==> config.mk <==
export PLATFORM = asap7
export DESIGN_NAME = rs_encode_stream_in_ctrl
export DESIGN_NICKNAME = d
export VERILOG_FILES = /design/src/rtl/rs_encode_stream_in_ctrl.sv
export SDC_FILE = /design/constraint.sdc
export NUM_CORES = 1
export LEC_CHECK = 0
export BUFFER_PORTS_ARGS = -buffer_cell BUFx4_ASAP7_75t_R
export CORE_MARGIN = 1
export CORE_UTILIZATION = 35
export CORNER = TC
export CTS_CLUSTER_DIAMETER = 50
export DETAILED_ROUTE_END_ITERATION = 7
export PLACE_DENSITY = 0.61
export SLEW_MARGIN = 0
export SYNTH_ARGS = -nofsm -noshare
export SYNTH_HDL_FRONTEND = slang
export SYNTH_SLANG_ARGS = --single-unit
==> constraint.sdc <==
# times in ps, capacitances in fF
create_clock -name clk -period 320 [get_ports clk]
set_clock_uncertainty 5 [all_clocks]
set_input_delay 0 -clock clk [delete_from_list [all_inputs] [get_ports clk]]
set_output_delay 0 -clock clk [all_outputs]
set_load 2 [all_outputs]
==> src/rtl/rs_encode_stream_in_ctrl.sv <==
// Input controller of the streaming RS encoder: takes a block-count request, forwards it to
// the output controller, then streams first/last-tagged data lines through one register stage.
module rs_encode_stream_in_ctrl #(
  parameter int unsigned DATA_W          = 256,
  parameter int unsigned LINES_PER_BLOCK = 7,
  parameter int unsigned BLOCK_CNT_W     = 16
) (
  input  logic                   clk,
  input  logic                   rst,
  input  logic                   src_req_val,
  input  logic [BLOCK_CNT_W-1:0] src_req_num_blocks,
  output logic                   src_req_rdy,
  output logic                   in_ctrl_out_ctrl_val,
  output logic [BLOCK_CNT_W-1:0] in_ctrl_out_ctrl_num_blocks,
  input  logic                   out_ctrl_in_ctrl_rdy,
  input  logic                   src_data_val,
  input  logic [DATA_W-1:0]      src_data,
  output logic                   src_data_rdy,
  output logic                   in_ctrl_line_encode_val,
  output logic [DATA_W-1:0]      in_ctrl_line_encode_data,
  output logic                   in_ctrl_line_encode_first,
  output logic                   in_ctrl_line_encode_last,
  input  logic                   line_encode_in_ctrl_rdy,
  output logic                   busy
);

  localparam int unsigned LINE_CNT_W = $clog2(LINES_PER_BLOCK + 1);
  localparam logic [LINE_CNT_W-1:0] LAST_LINE = LINE_CNT_W'(LINES_PER_BLOCK - 1);

  typedef enum logic [1:0] {
    IDLE   = 2'd0,
    META   = 2'd1,
    STREAM = 2'd2
  } state_t;

  state_t                 state;
  logic [LINE_CNT_W-1:0]  line_cnt;
  logic [BLOCK_CNT_W-1:0] block_cnt;

  logic req_fire;
  logic meta_fire;
  logic data_fire;
  logic drain;
  logic line_first;
  logic line_last;
  logic blk_last;

  // The stage can take a new line whenever it is empty or draining this cycle.
  assign src_data_rdy = (state == STREAM) & (~in_ctrl_line_encode_val | line_encode_in_ctrl_rdy);

  assign req_fire   = src_req_val & src_req_rdy;
  assign meta_fire  = in_ctrl_out_ctrl_val & out_ctrl_in_ctrl_rdy;
  assign data_fire  = src_data_val & src_data_rdy;
  assign drain      = in_ctrl_line_encode_val & line_encode_in_ctrl_rdy;
  assign line_first = (line_cnt == '0);
  assign line_last  = (line_cnt == LAST_LINE);
  assign blk_last   = (block_cnt == in_ctrl_out_ctrl_num_blocks - BLOCK_CNT_W'(1));

  assign busy = (state != IDLE) | in_ctrl_line_encode_val;

  // Request / metadata / streaming control with registered handshake outputs.
  always_ff @(posedge clk) begin
    if (rst) begin
      state                       <= IDLE;
      src_req_rdy                 <= 1'b0;
      in_ctrl_out_ctrl_val        <= 1'b0;
      in_ctrl_out_ctrl_num_blocks <= '0;
      line_cnt                    <= '0;
      block_cnt                   <= '0;
    end else begin
      case (state)
        IDLE: begin
          src_req_rdy <= 1'b1;
          // A zero-block request is consumed without producing any metadata.
          if (req_fire && (src_req_num_blocks != '0)) begin
            state                       <= META;
            src_req_rdy                 <= 1'b0;
            in_ctrl_out_ctrl_val        <= 1'b1;
            in_ctrl_out_ctrl_num_blocks <= src_req_num_blocks;
            line_cnt                    <= '0;
            block_cnt                   <= '0;
          end
        end
        META: begin
          if (meta_fire) begin
            state                <= STREAM;
            in_ctrl_out_ctrl_val <= 1'b0;
          end
        end
        STREAM: begin
          if (data_fire) begin
            if (line_last) begin
              line_cnt  <= '0;
              block_cnt <= block_cnt + BLOCK_CNT_W'(1);
              if (blk_last) begin
                state       <= IDLE;
                src_req_rdy <= 1'b1;
              end
            end else begin
              line_cnt <= line_cnt + LINE_CNT_W'(1);
            end
          end
        end
        default: begin
          state                <= IDLE;
          src_req_rdy          <= 1'b0;
          in_ctrl_out_ctrl_val <= 1'b0;
        end
      endcase
    end
  end

  // Single output stage; a simultaneous drain and load keeps one line per cycle flowing.
  always_ff @(posedge clk) begin
    if (rst) begin
      in_ctrl_line_encode_val   <= 1'b0;
      in_ctrl_line_encode_data  <= '0;
      in_ctrl_line_encode_first <= 1'b0;
      in_ctrl_line_encode_last  <= 1'b0;
    end else if (data_fire) begin
      in_ctrl_line_encode_val   <= 1'b1;
      in_ctrl_line_encode_data  <= src_data;
      in_ctrl_line_encode_first <= line_first;
      in_ctrl_line_encode_last  <= line_last;
    end else if (drain) begin
      in_ctrl_line_encode_val <= 1'b0;
    end
  end

endmodule

## Word level (Yosys, flattened, before mapping)

Cells that the tools add are included.

| storage, ports and cells | value |
|---|---|
| bits in registers | 298 |
| bits in latches | 0 |
| bits in writable memories | 0 |
| memory bits (read-only) | 0 |
| input bits | 278 |
| output and inout bits | 279 |
| memories | 0 |

| operators by class | value |
|---|---|
| add/sub/neg operators | 3 |
| multipliers | 0 |
| divide/modulo/power cells | 0 |
| $lt $le $gt $ge | 0 |
| eq/ne operators | 9 |
| shifts and indexed selects | 0 |
| muxes and demuxes | 24 |
| bitwise operators | 10 |
| reduce and logical (&&, ||, !) cells | 13 |

Operators by type and width:

| kind | count |
|---|---|
| two-way mux 16 bit | 3 |
| one-hot mux 16 bit (2 select lines) | 1 |
| adder 16 x 1 -> 16 bit (second input constant) | 1 |
| == test 16 bit | 1 |
| nonzero test 16 bit | 1 |
| subtractor 16 x 1 -> 16 bit (second input constant) | 1 |
| two-way mux 2 bit | 5 |
| != test 2 bit (second input constant) | 5 |
| two-way mux 3 bit | 3 |
| two-way mux 1 bit | 8 |
| AND reduction 4 bit | 2 |
| one-hot mux 1 bit (3 select lines) | 2 |
| one-hot mux 2 bit (3 select lines) | 1 |
| one-hot mux 3 bit (2 select lines) | 1 |
| AND reduction 3 bit | 2 |
| nonzero test 2 bit | 3 |
| bitwise AND 1 bit | 5 |
| AND reduction 5 bit | 1 |
| adder 3 x 1 -> 3 bit (second input constant) | 1 |
| == test 3 bit (second input constant) | 1 |
| zero test 3 bit | 1 |
| inverter 1 bit | 3 |
| == test 2 x 1 -> 1 bit (second input constant) | 1 |
| == test 2 bit (second input constant) | 1 |
| other kinds (4) | 5 |

## Depth between registers and ports, before layout

Gate-level depths: netlist of the first run.

| depth | value |
|---|---|
| depth in word-level cells | 6 |
| depth in mapped cells | 7 |

## Worst setup path after synthesis of the first run

No wires, ideal clock.

| timing path | value |
|---|---|
| path type | reg-to-reg |
| start | register state[0] |
| end | register block_cnt[14] |
| arrival time | 296.8 ps |
| setup slack | 0.9 ps |
| stages on the path, launching flop included | 8 |
| period minus slack after synthesis | 319.1 ps |
| cells stage by stage | DFFHQNx1 -> INVx2 -> OR4x1 -> BUFx3 -> OR5x1 -> AO21x1 -> XOR2x2 -> AND2x2 |

| between the ends | value |
|---|---|
| longest elaborated chain between the ends | 5 |
| elaborated cells between the ends (all ways) | 10 |
| those cells by class | eq/ne: 4; mux: 1; bitwise: 2; reduce/logical: 3 |

Ends and longest elaborated chain:

| element | RTL line | RTL |
|---|---|---|
| start, declared | 36 | `state_t state;` |
| start signal, assigned | 64 | `state <= IDLE;` |
| start signal, assigned | 76 | `state <= META;` |
| start signal, assigned | 86 | `state <= STREAM;` |
| == test 2 bit | 49, 71 |  |
| bitwise AND 1 bit | 49 | `assign src_data_rdy = (state == STREAM) & (~in_ctrl_line_encode_val \| line_encode_in_ctrl_rdy);` |
| bitwise AND 1 bit | 53 | `assign data_fire = src_data_val & src_data_rdy;` |
| != test 2 bit (no source line) | -- |  |
| AND reduction 4 bit (no source line) | -- |  |
| end signal, assigned | 94 | `block_cnt <= block_cnt + BLOCK_CNT_W'(1);` |
| end, declared | 38 | `logic [BLOCK_CNT_W-1:0] block_cnt;` |

Several ways; a longest one is shown, not always the timed one.
A chain may end at the register's enable or synchronous reset.

## Final worst setup path of the first run

| timing path | value |
|---|---|
| start | register in_ctrl_line_encode_val |
| end | register in_ctrl_line_encode_data[112] |

| between the ends | value |
|---|---|
| longest elaborated chain between the ends | 4 |

Ends and longest elaborated chain:

| element | RTL line | RTL |
|---|---|---|
| start, declared | 19 | `output logic in_ctrl_line_encode_val,` |
| start signal, assigned | 116 | `in_ctrl_line_encode_val <= 1'b0;` |
| start signal, assigned | 121 | `in_ctrl_line_encode_val <= 1'b1;` |
| start signal, assigned | 126 | `in_ctrl_line_encode_val <= 1'b0;` |
| inverter 1 bit | 49 |  |
| bitwise OR 1 bit | 49 |  |
| bitwise AND 1 bit | 49 |  |
| bitwise AND 1 bit | 53 |  |
| end signal, assigned | 122 | `in_ctrl_line_encode_data <= src_data;` |
| end, declared | 20 | `output logic [DATA_W-1:0] in_ctrl_line_encode_data,` |

No other way between the ends.

==> results of run 1 <==
==> critical path, stage by stage (launching register included) <==
cell and delay (ps):
DFFHQNx1 57, NOR2x1 18, OR4x1 52, BUFx6f 29
BUFx16f 28, OA211x2 74, BUFx2 22
==> metal layers <==
metal | up-vias | global-route usage [%]
M1 | 7452 | -
M2 | 9690 | 21.95
M3 | 1303 | 19.16
M4 | 320 | 5.141
M5 | 4 | 3.986
M6 | 0 | 0
M7 | - | 0
==> cell families after synthesis <==
group | after synthesis | synth area share, %
xor gates and xnor gates | 22 | 1.955
DFF | 298 | 47.95
buffers and inverters | 397 | 11.26
AOI/OAI and AO/OA | 340 | 21.69
and+or+nand+nor | 345 | 17.15
==> synthesized netlist by cell type <==
cell / count
OR3x1: 9
AOI22x1: 1
XNOR2x2: 11
OR5x1: 3
XNOR2x1: 1
BUFx2: 99
INVx1: 294
AND3x2: 3
NOR2x1: 4
OA211x2: 277
AO221x1: 2
AOI21x1: 9
AND2x2: 15
DFFHQNx1: 298
BUFx3: 3
AOI211x1: 3
XOR2x2: 10
AND4x1: 11
INVx2: 1
AND3x1: 15
AO32x1: 2
OR2x2: 3
NOR3x1: 2
AND5x1: 6
AO21x1: 23
NAND2x1: 263
AO211x2: 1
NAND3x1: 2
OAI21x1: 10
OA21x2: 9
AO22x1: 1
OA33x2: 1
OAI22x1: 1
OR4x1: 9
==> cells in the final DEF (no fill, tap or decap), drive strengths merged <==
master and count:
BUF 1563, DFFHQN 298, INV 296, OA211 277
NAND2 263, AO21 23, AND3 18, AND2 15
XNOR2 12, AND4 11, OAI21 10, XOR2 10
OA21 9, OR4 9, OR3 9, AOI21 9
AND5 6, NOR2 4, OR5 3, OR2 3
AOI211 3, AO221 2, NOR3 2, NAND3 2
AO32 2, AO211 1, AO22 1, OAI22 1
AOI22 1, OA33 1
==> flip-flops by register name (all words and copies together), names as in the netlist <==
register                     cells
src_req_rdy                      1
in_ctrl_out_ctrl_num_blocks     16
line_cnt                         3
state                            2
in_ctrl_out_ctrl_val             1
in_ctrl_line_encode_data       256
in_ctrl_line_encode_last         1
in_ctrl_line_encode_first        1
block_cnt                       16
in_ctrl_line_encode_val          1
==> metrics by stage <==
step                power, mW  utilization [%]  hold WS [ps]  cell area, sq um
global route            2.565            62.23        -24.53             316.3
CTS                     2.416            54.73        -56.59             278.2
global placement        1.539            47.28         22.54             240.3
finish                  2.508            62.23        -20.45             316.3
detailed placement      1.542            47.28         23.12             240.3
floorplan               1.380                -        -9.307             181.2
==> repair_timing <==
item                                    4_1_cts  5_1_grt
gates resized for setup                       0       28
endpoints found under the setup margin        0      100
hold buffers                                423      506
hold endpoints to repair                    284      279
setup buffers                                 0        0
==> power groups by stage <==
stage / Combinational [mW] / Sequential [mW] / Clock, mW
finish: 0.515 / 1.16 / 0.832
global route: 0.535 / 1.16 / 0.870
CTS: 0.413 / 1.16 / 0.840
detailed placement: 0.343 / 1.20 / 0
global placement: 0.340 / 1.20 / 0
floorplan: 0.179 / 1.20 / 0
==> worst paths after layout <==
| path | from | end | slack (ps) |
|---|---|---|---|
| worst max register to register | in_ctrl_line_encode_val | in_ctrl_line_encode_data[112] | -41 |
| worst min register to register | block_cnt[13] | block_cnt[13] | 56 |
| worst max-delay path | in_ctrl_line_encode_val | in_ctrl_line_encode_data[112] | -41 |
| worst min-delay path | src_data[69] | in_ctrl_line_encode_data[69] | -20 |
==> cell type report <==
| type | instances | share of cell area [%] |
|---|---|---|
| Clock inverter | 1 | 0.03227 |
| Sequential cell | 298 | 27.48 |
| Clock buffer | 30 | 2.181 |
| Inverter | 295 | 4.098 |
| Tap cell | 166 | 1.531 |
| Timing Repair Buffer | 1533 | 41.13 |
| Multi-Input combinational cell | 707 | 23.56 |
==> reports/metrics.csv, run 1 <==
metric,value,unit
outcome,"finished, violations left",
violated checks,"negative hold slack, negative setup slack",
area occupied by multi-input gates,74.50,sq um
nets,3131,
global route overflow,0,
post-synth top area share,47.95,%
max_cap viols,0,
M3 WL post-DR,2.914,mm
CORE AREA,508.3,sq um
sw power,0.5923,mW
Yosys top cell by area,DFFHQNx1,
filler cell count,2268,
Yosys warnings,1,
die area,612.8,sq um
Antenna Cells,0,
"crit path setup slack, layout",-41.43,ps
Placed Instances,2070,
first-pass GRT wire length,8.170,mm
Crit Path Class,flop to flop,
Seq pwr share,46.3,%
Max Fclk,2.767,GHz
Yosys reg bits,298,
Initial DRT Pass Iterations,4,
Crit path arrival time,436,ps
VDD IR max,5.291,mV
share of cells above drive strength 1,66.55,%
Lkg Pwr,361.8,nW
Sum Neg Setup Slack,-1027,ps
CTS tree,built,
DRT M2 WL,2.099,mm
library cells used by synthesis,34,
DR iter-0 viols,469,
hpwl dp,3.828,mm
Hold Path Class,input pin to flop,
worst hold stages,4,
WL M4,761,um
switching fraction of total power,23.61,%
DR vias,18770,
All-Layer GR Usage,10.19,%
Root Driver,BUFx8,
Final setup viols,49,
post-synthesis sequential area ratio,47.95,%
"Clk Latency, worst-skew pair",88,ps
count of input and output buffers,556,
Combinational Power Share,20.5,%
Post-Syn Area,181.2,sq um
clk sinks,298,
post-route clock period utilization,112.9,%
"Req. time, crit path",395,ps
Clock Power Share,33.2,%
internal power,1.916,mW
largest net degree at the start of global routing,87,
R2R depth,6,
cells after synthesis,1402,
Critical Path Sink Type,flop,
RSZ-0062 raised after global routing,yes,
P per Cell Area,7931,nW/um^2
drt wl/cell,2.015,um
clock slew at reported path FFs,19,ps
Rel. slew slack,30.96,%
Max clock buf depth,3,
Hold Fails Final Rpt,58,
I/O pin cnt,557,
final RePlAce weighted congestion,0.6126,
syn_area_per_cell,0.1293,sq um
Setup crit start kind,flop,
Worst Path Max Fanout,86,
total CTS buffers,18,
"top cells by area, synth","DFFHQNx1 48%, OA211x2 18%, NAND2x1 13%, INVx1 7.1%, BUFx2 4.0%",
Syn Nets,1680,
vias in the first global route,15440,
minimum clock period,361.4,ps
Finished Layout Cells,3030,
starting density of the core,35.65,%
row cnt,83,
max-slew violations,0,
final wirelength,6.105,mm
post-route ant nets,0,
Layout area overhead,74.53,%
smallest hold slack,-20.45,ps
register area,86.90,sq um
H-tree depth,1,
Worst Tran Pin Value,220.9,ps
Die Wd,24.75,um
Die Height,24.75,um
vias per inst,6.194,
DRC,0,
dpl ws,16.52,ps
Note: power is estimated with default switching activity, not from simulation.
==> run 2: changes to the inputs <==
--- a/config.mk
+++ b/config.mk
@@ -11,7 +11,9 @@
 export CORNER = TC
 export CTS_CLUSTER_DIAMETER = 50
 export DETAILED_ROUTE_END_ITERATION = 7
+export GPL_ROUTABILITY_DRIVEN = 0
 export PLACE_DENSITY = 0.61
+export SKIP_CTS_REPAIR_TIMING = 1
 export SLEW_MARGIN = 0
 export SYNTH_ARGS = -nofsm -noshare
 export SYNTH_HDL_FRONTEND = slang
==> reports/metrics.csv, run 2 (synthesized netlist as in run 1, its figures left out) <==
metric,value,unit,change
outcome,"finished, violations left",,
violated checks,"negative hold slack, negative setup slack",,
Critical Path Sink Type,flop,,
most frequent cells in the layout,"557 x BUFx4, 427 x BUFx2, 298 x DFFHQNx1, 293 x INVx1, 277 x OA211x2",,
Slowest cell on crit path,DFFHQNx1,,
die area,612.8,sq um,unchanged
drt wl/cell,2.122,um,+5.3%
Rel. slew slack,52.61,%,+22 points
Die Height,24.75,um,unchanged
filler cell count,2513,,+11%
Layout area overhead,53.53,%,
vias per inst,6.383,,+3.0%
Crit path arrival time,387,ps,-49 ps
Sum Neg Setup Slack,-1.631,ps,+1025 ps
post-route clock period utilization,100.5,%,-12 points
Finished Layout Cells,2523,,-17%
H-tree depth,1,,unchanged
DR iter-0 viols,388,,-17%
Hold Fails Final Rpt,262,,+350%
Setup crit start kind,flop,,
Worst Path Max Fanout,86,,unchanged
Placed Instances,2070,,unchanged
total power,2.417,mW,-3.6%
Max clock buf depth,3,,unchanged
Final setup viols,1,,-98%
Largest regs,"in_ctrl_line_encode_data x256, block_cnt x16, in_ctrl_out_ctrl_num_blocks x16",,
Worst Tran Pin Value,151.6,ps,-69.30 ps
row cnt,83,,unchanged
DR vias,16100,,-14%
"Clk Latency, worst-skew pair",88,ps,about the same
I/O pin cnt,557,,unchanged
"Req. time, crit path",386,ps,-9 ps
largest net degree at the start of global routing,87,,unchanged
VDD IR max,5.194,mV,-1.8%
CORE AREA,508.3,sq um,unchanged
Crit path largest cell delay,57,ps,-17 ps
nets,2624,,-16%
largest delay contributor family on the critical path,simple AND/OR/NAND/NOR gates,,
Max Fclk,3.109,GHz,+12%
Initial DRT Pass Iterations,4,,unchanged
Lkg Pwr,313.2,nW,-13%
DR top layer,M5,,
smallest hold slack,-53.70,ps,-33.25 ps
Antenna Cells,0,,unchanged
Final Core Density,54.74,%,-7.5 points
total CTS buffers,18,,unchanged
max reg flops,256,,unchanged
Die Wd,24.75,um,unchanged
max-slew violations,0,,unchanged
post-route ant nets,0,,unchanged
clock slew at reported path FFs,17,ps,about the same
CTS tree,built,,
cell-by-cell listing of the critical path,NOR2x1 > OR4x1 > BUFx3 > BUFx10 > NAND2x1 > OA211x2,,
M3 WL post-DR,2.322,mm,-20%
"commonest non-fill, non-tap cell in the layout",BUFx4,,
dpl ws,16.52,ps,unchanged
first-pass GRT wire length,7.417,mm,-9.2%
DRC,0,,unchanged
largest reg by FF count,in_ctrl_line_encode_data,,
Finished Cell Area,278.2,sq um,-12%
Crit Path Class,flop to flop,,
global route overflow,0,,unchanged
"crit path setup slack, layout",-1.631,ps,+39.80 ps
WL M4,737,um,-3.2%
starting density of the core,35.65,%,unchanged
count of input and output buffers,556,,unchanged
max_cap viols,0,,unchanged
Hold Path Class,input pin to flop,,
post-place instance area,240.3,sq um,unchanged
clk sinks,298,,unchanged
WP buf/inv,2,,-1
DRT M2 WL,1.924,mm,-8.3%
P per Cell Area,8688,nW/um^2,+9.5%
final wirelength,5.355,mm,-12%
Root Driver,BUFx8,,
hpwl dp,3.828,mm,unchanged
All-Layer GR Usage,9.366,%,-0.82 points
vias in the first global route,13240,,-14%
minimum clock period,321.6,ps,-39.80 ps
share of cells above drive strength 1,58.97,%,-7.6 points
## run 2: cell count changes in the layout (fill, tap and decap cells not counted), sizes merged
cell  delta
BUF    -507
## run 2: routing by layer
| layer | vias up | track usage [%] |
|---|---|---|
| M1 | 6438 | - |
| M2 | 8259 | 20.38 |
| M3 | 1103 | 16.04 |
| M4 | 304 | 5.923 |
| M5 | 0 | 4.341 |
| M6 | 0 | 0 |
| M7 | - | 0 |
## run 2: area by class of cell
cell class / count / area [sq um] / area share [%]
clock inverters: 1 / 0.1021 / 0.03668
multi-input cells: 707 / 73.98 / 26.59
flip-flops and latches: 298 / 86.90 / 31.23
inverters: 295 / 12.96 / 4.659
well taps: 166 / 4.841 / 1.740
clock buffers: 30 / 6.896 / 2.479
repair buffers: 1026 / 92.54 / 33.26
## run 2: worst paths after layout
check	from	end	slack [ps]	cells past startpoint
setup / recovery	in_ctrl_line_encode_val	in_ctrl_line_encode_data[110]	-2	6
hold / removal	src_data[185]	in_ctrl_line_encode_data[185]	-54	2
setup reg to reg	in_ctrl_line_encode_val	in_ctrl_line_encode_data[110]	-2	6
hold reg to reg	block_cnt[13]	block_cnt[13]	56	1
## run 2: report_power, final
part           internal (mW)  total (mW)  switching [mW]
registers               1.14        1.16          0.0166
clock network          0.441       0.829           0.388
logic                  0.270       0.427           0.157
total                   1.86        2.42           0.561
## run 2: worst reg2reg max path, stage by stage (launching register included)
cell      delay [ps]
DFFHQNx1          57
NOR2x1            18
OR4x1             50
BUFx3             31
BUFx10            38
NAND2x1           75
OA211x2           32
==> run 3: changes to the inputs <==
--- a/config.mk
+++ b/config.mk
@@ -13,6 +13,7 @@
 export DETAILED_ROUTE_END_ITERATION = 7
 export GPL_ROUTABILITY_DRIVEN = 0
 export PLACE_DENSITY = 0.61
+export REMOVE_ABC_BUFFERS = 1
 export SKIP_CTS_REPAIR_TIMING = 1
 export SLEW_MARGIN = 0
 export SYNTH_ARGS = -nofsm -noshare
==> reports/metrics.csv, run 3 (synthesized netlist as in run 1, its figures left out) <==
metric,value,unit,change
starting density of the core,35.65,%,unchanged
most frequent cells in the layout,"556 x BUFx4, 424 x BUFx2, 298 x DFFHQNx1, 293 x INVx1, 277 x OA211x2",,
"Clk Latency, worst-skew pair",89,ps,about the same
total power,2.482,mW,+2.7%
Max clock buf depth,3,,unchanged
vias per inst,6.369,,-0.22%
final wirelength,5.312,mm,-0.80%
Crit Path Class,flop to flop,,
Worst Path Max Fanout,107,,+24%
worst hold stages,2,,unchanged
largest net degree at the start of global routing,108,,+24%
Crit path largest cell delay,57,ps,about the same
Initial DRT Pass Iterations,4,,unchanged
largest reg by FF count,in_ctrl_line_encode_data,,
"commonest non-fill, non-tap cell in the layout",BUFx4,,
dpl ws,12.80,ps,-3.723 ps
cell-by-cell listing of the critical path,NOR2x1 > OR4x1 > BUFx6f > BUFx12f > NAND2x1 > OA211x2,,
outcome,"finished, violations left",,
largest delay contributor family on the critical path,simple AND/OR/NAND/NOR gates,,
nets,2623,,-0.038%
max_cap viols,0,,unchanged
minimum clock period,362.5,ps,+40.87 ps
Layout area overhead,54.04,%,
VDD IR max,4.778,mV,-8.0%
Largest regs,"in_ctrl_line_encode_data x256, block_cnt x16, in_ctrl_out_ctrl_num_blocks x16",,
Finished Layout Cells,2522,,-0.040%
Lkg Pwr,315.2,nW,+0.66%
"Req. time, crit path",387,ps,about the same
drt wl/cell,2.106,um,-0.76%
Rel. slew slack,20.87,%,-32 points
row cnt,83,,unchanged
Worst Tran Pin Value,253.2,ps,+101.6 ps
Final setup viols,61,,+60
I/O pin cnt,557,,unchanged
first-pass GRT wire length,7.439,mm,+0.30%
P per Cell Area,8893,nW/um^2,+2.4%
All-Layer GR Usage,9.455,%,+0.089 points
post-route ant nets,0,,unchanged
DR iter-0 viols,361,,-7.0%
CORE AREA,508.3,sq um,unchanged
Slowest cell on crit path,DFFHQNx1,,
Root Driver,BUFx8,,
Die Wd,24.75,um,unchanged
Placed Instances,2070,,unchanged
DRC,0,,unchanged
Antenna Cells,0,,unchanged
max reg flops,256,,unchanged
vias in the first global route,13440,,+1.6%
clk sinks,298,,unchanged
total CTS buffers,18,,unchanged
Crit path depth,6,,unchanged
CTS tree,built,,
Hold Path Class,input pin to flop,,
WP buf/inv,2,,unchanged
Finished Cell Area,279.1,sq um,+0.34%
RSZ-0062 raised after global routing,yes,,
R2R depth,6,,unchanged
Hold Fails Final Rpt,264,,+0.76%
filler cell count,2459,,-2.1%
global route overflow,0,,unchanged
DR vias,16060,,-0.25%
Critical Path Sink Type,flop,,
Setup crit start kind,flop,,
smallest hold slack,-56.30,ps,-2.608 ps
Max Fclk,2.759,GHz,-11%
"crit path setup slack, layout",-42.50,ps,-40.87 ps
Die Height,24.75,um,unchanged
hpwl dp,3.822,mm,-0.17%
die area,612.8,sq um,unchanged
violated checks,"negative hold slack, negative setup slack",,
Crit path arrival time,429,ps,+42 ps
post-route clock period utilization,113.3,%,+13 points
max-slew violations,0,,unchanged
count of input and output buffers,556,,unchanged
share of cells above drive strength 1,58.96,%,about the same
post-place instance area,240.6,sq um,about the same
H-tree depth,1,,unchanged
clock slew at reported path FFs,22,ps,+5 ps
-- run 3: final cells by class --
type | count | area [sq um] | share of cell area, %
multi-input cells | 707 | 73.98 | 26.50
flip-flops and latches | 298 | 86.90 | 31.13
repair buffers | 1025 | 92.69 | 33.20
inverters | 295 | 12.96 | 4.643
clock buffers | 30 | 7.713 | 2.763
clock inverters | 1 | 0.07290 | 0.02612
well taps | 166 | 4.841 | 1.734
-- run 3: per-stage QoR --
stage          util (%)  setup TNS, ps
4_1_cts           48.86              0
3_3_place_gp      47.33              0
5_1_grt           54.92          -1142
2_1_floorplan         -        -468637
3_5_place_dp      47.33              0
6_report          54.92          -1531
-- run 3: final timing paths --
| path | start | to | slack [ps] |
|---|---|---|---|
| max | in_ctrl_line_encode_val | in_ctrl_line_encode_data[99] | -43 |
| min | src_data[4] | in_ctrl_line_encode_data[4] | -56 |
| min reg2reg | block_cnt[13] | block_cnt[13] | 60 |
| max reg2reg | in_ctrl_line_encode_val | in_ctrl_line_encode_data[99] | -43 |
-- run 3: where the power goes --
group / internal (mW) / switching, mW
clock: 0.503 / 0.395
combinational: 0.268 / 0.155
sequential: 1.14 / 0.0172
total: 1.92 / 0.567
-- run 3: layer usage --
metal	up-vias	global-route usage, %	wire [um]
M7	-	0	0
M6	0	0	0
M5	4	5.768	448
M4	348	6.844	752
M3	1066	15.70	2297
M2	8210	19.15	1814
M1	6435	-	-
-- run 3: worst reg2reg max path: stages, from the launching register on --
cell	delay, ps
DFFHQNx1	57
NOR2x1	18
OR4x1	47
BUFx6f	30
BUFx12f	38
NAND2x1	117
OA211x2	34
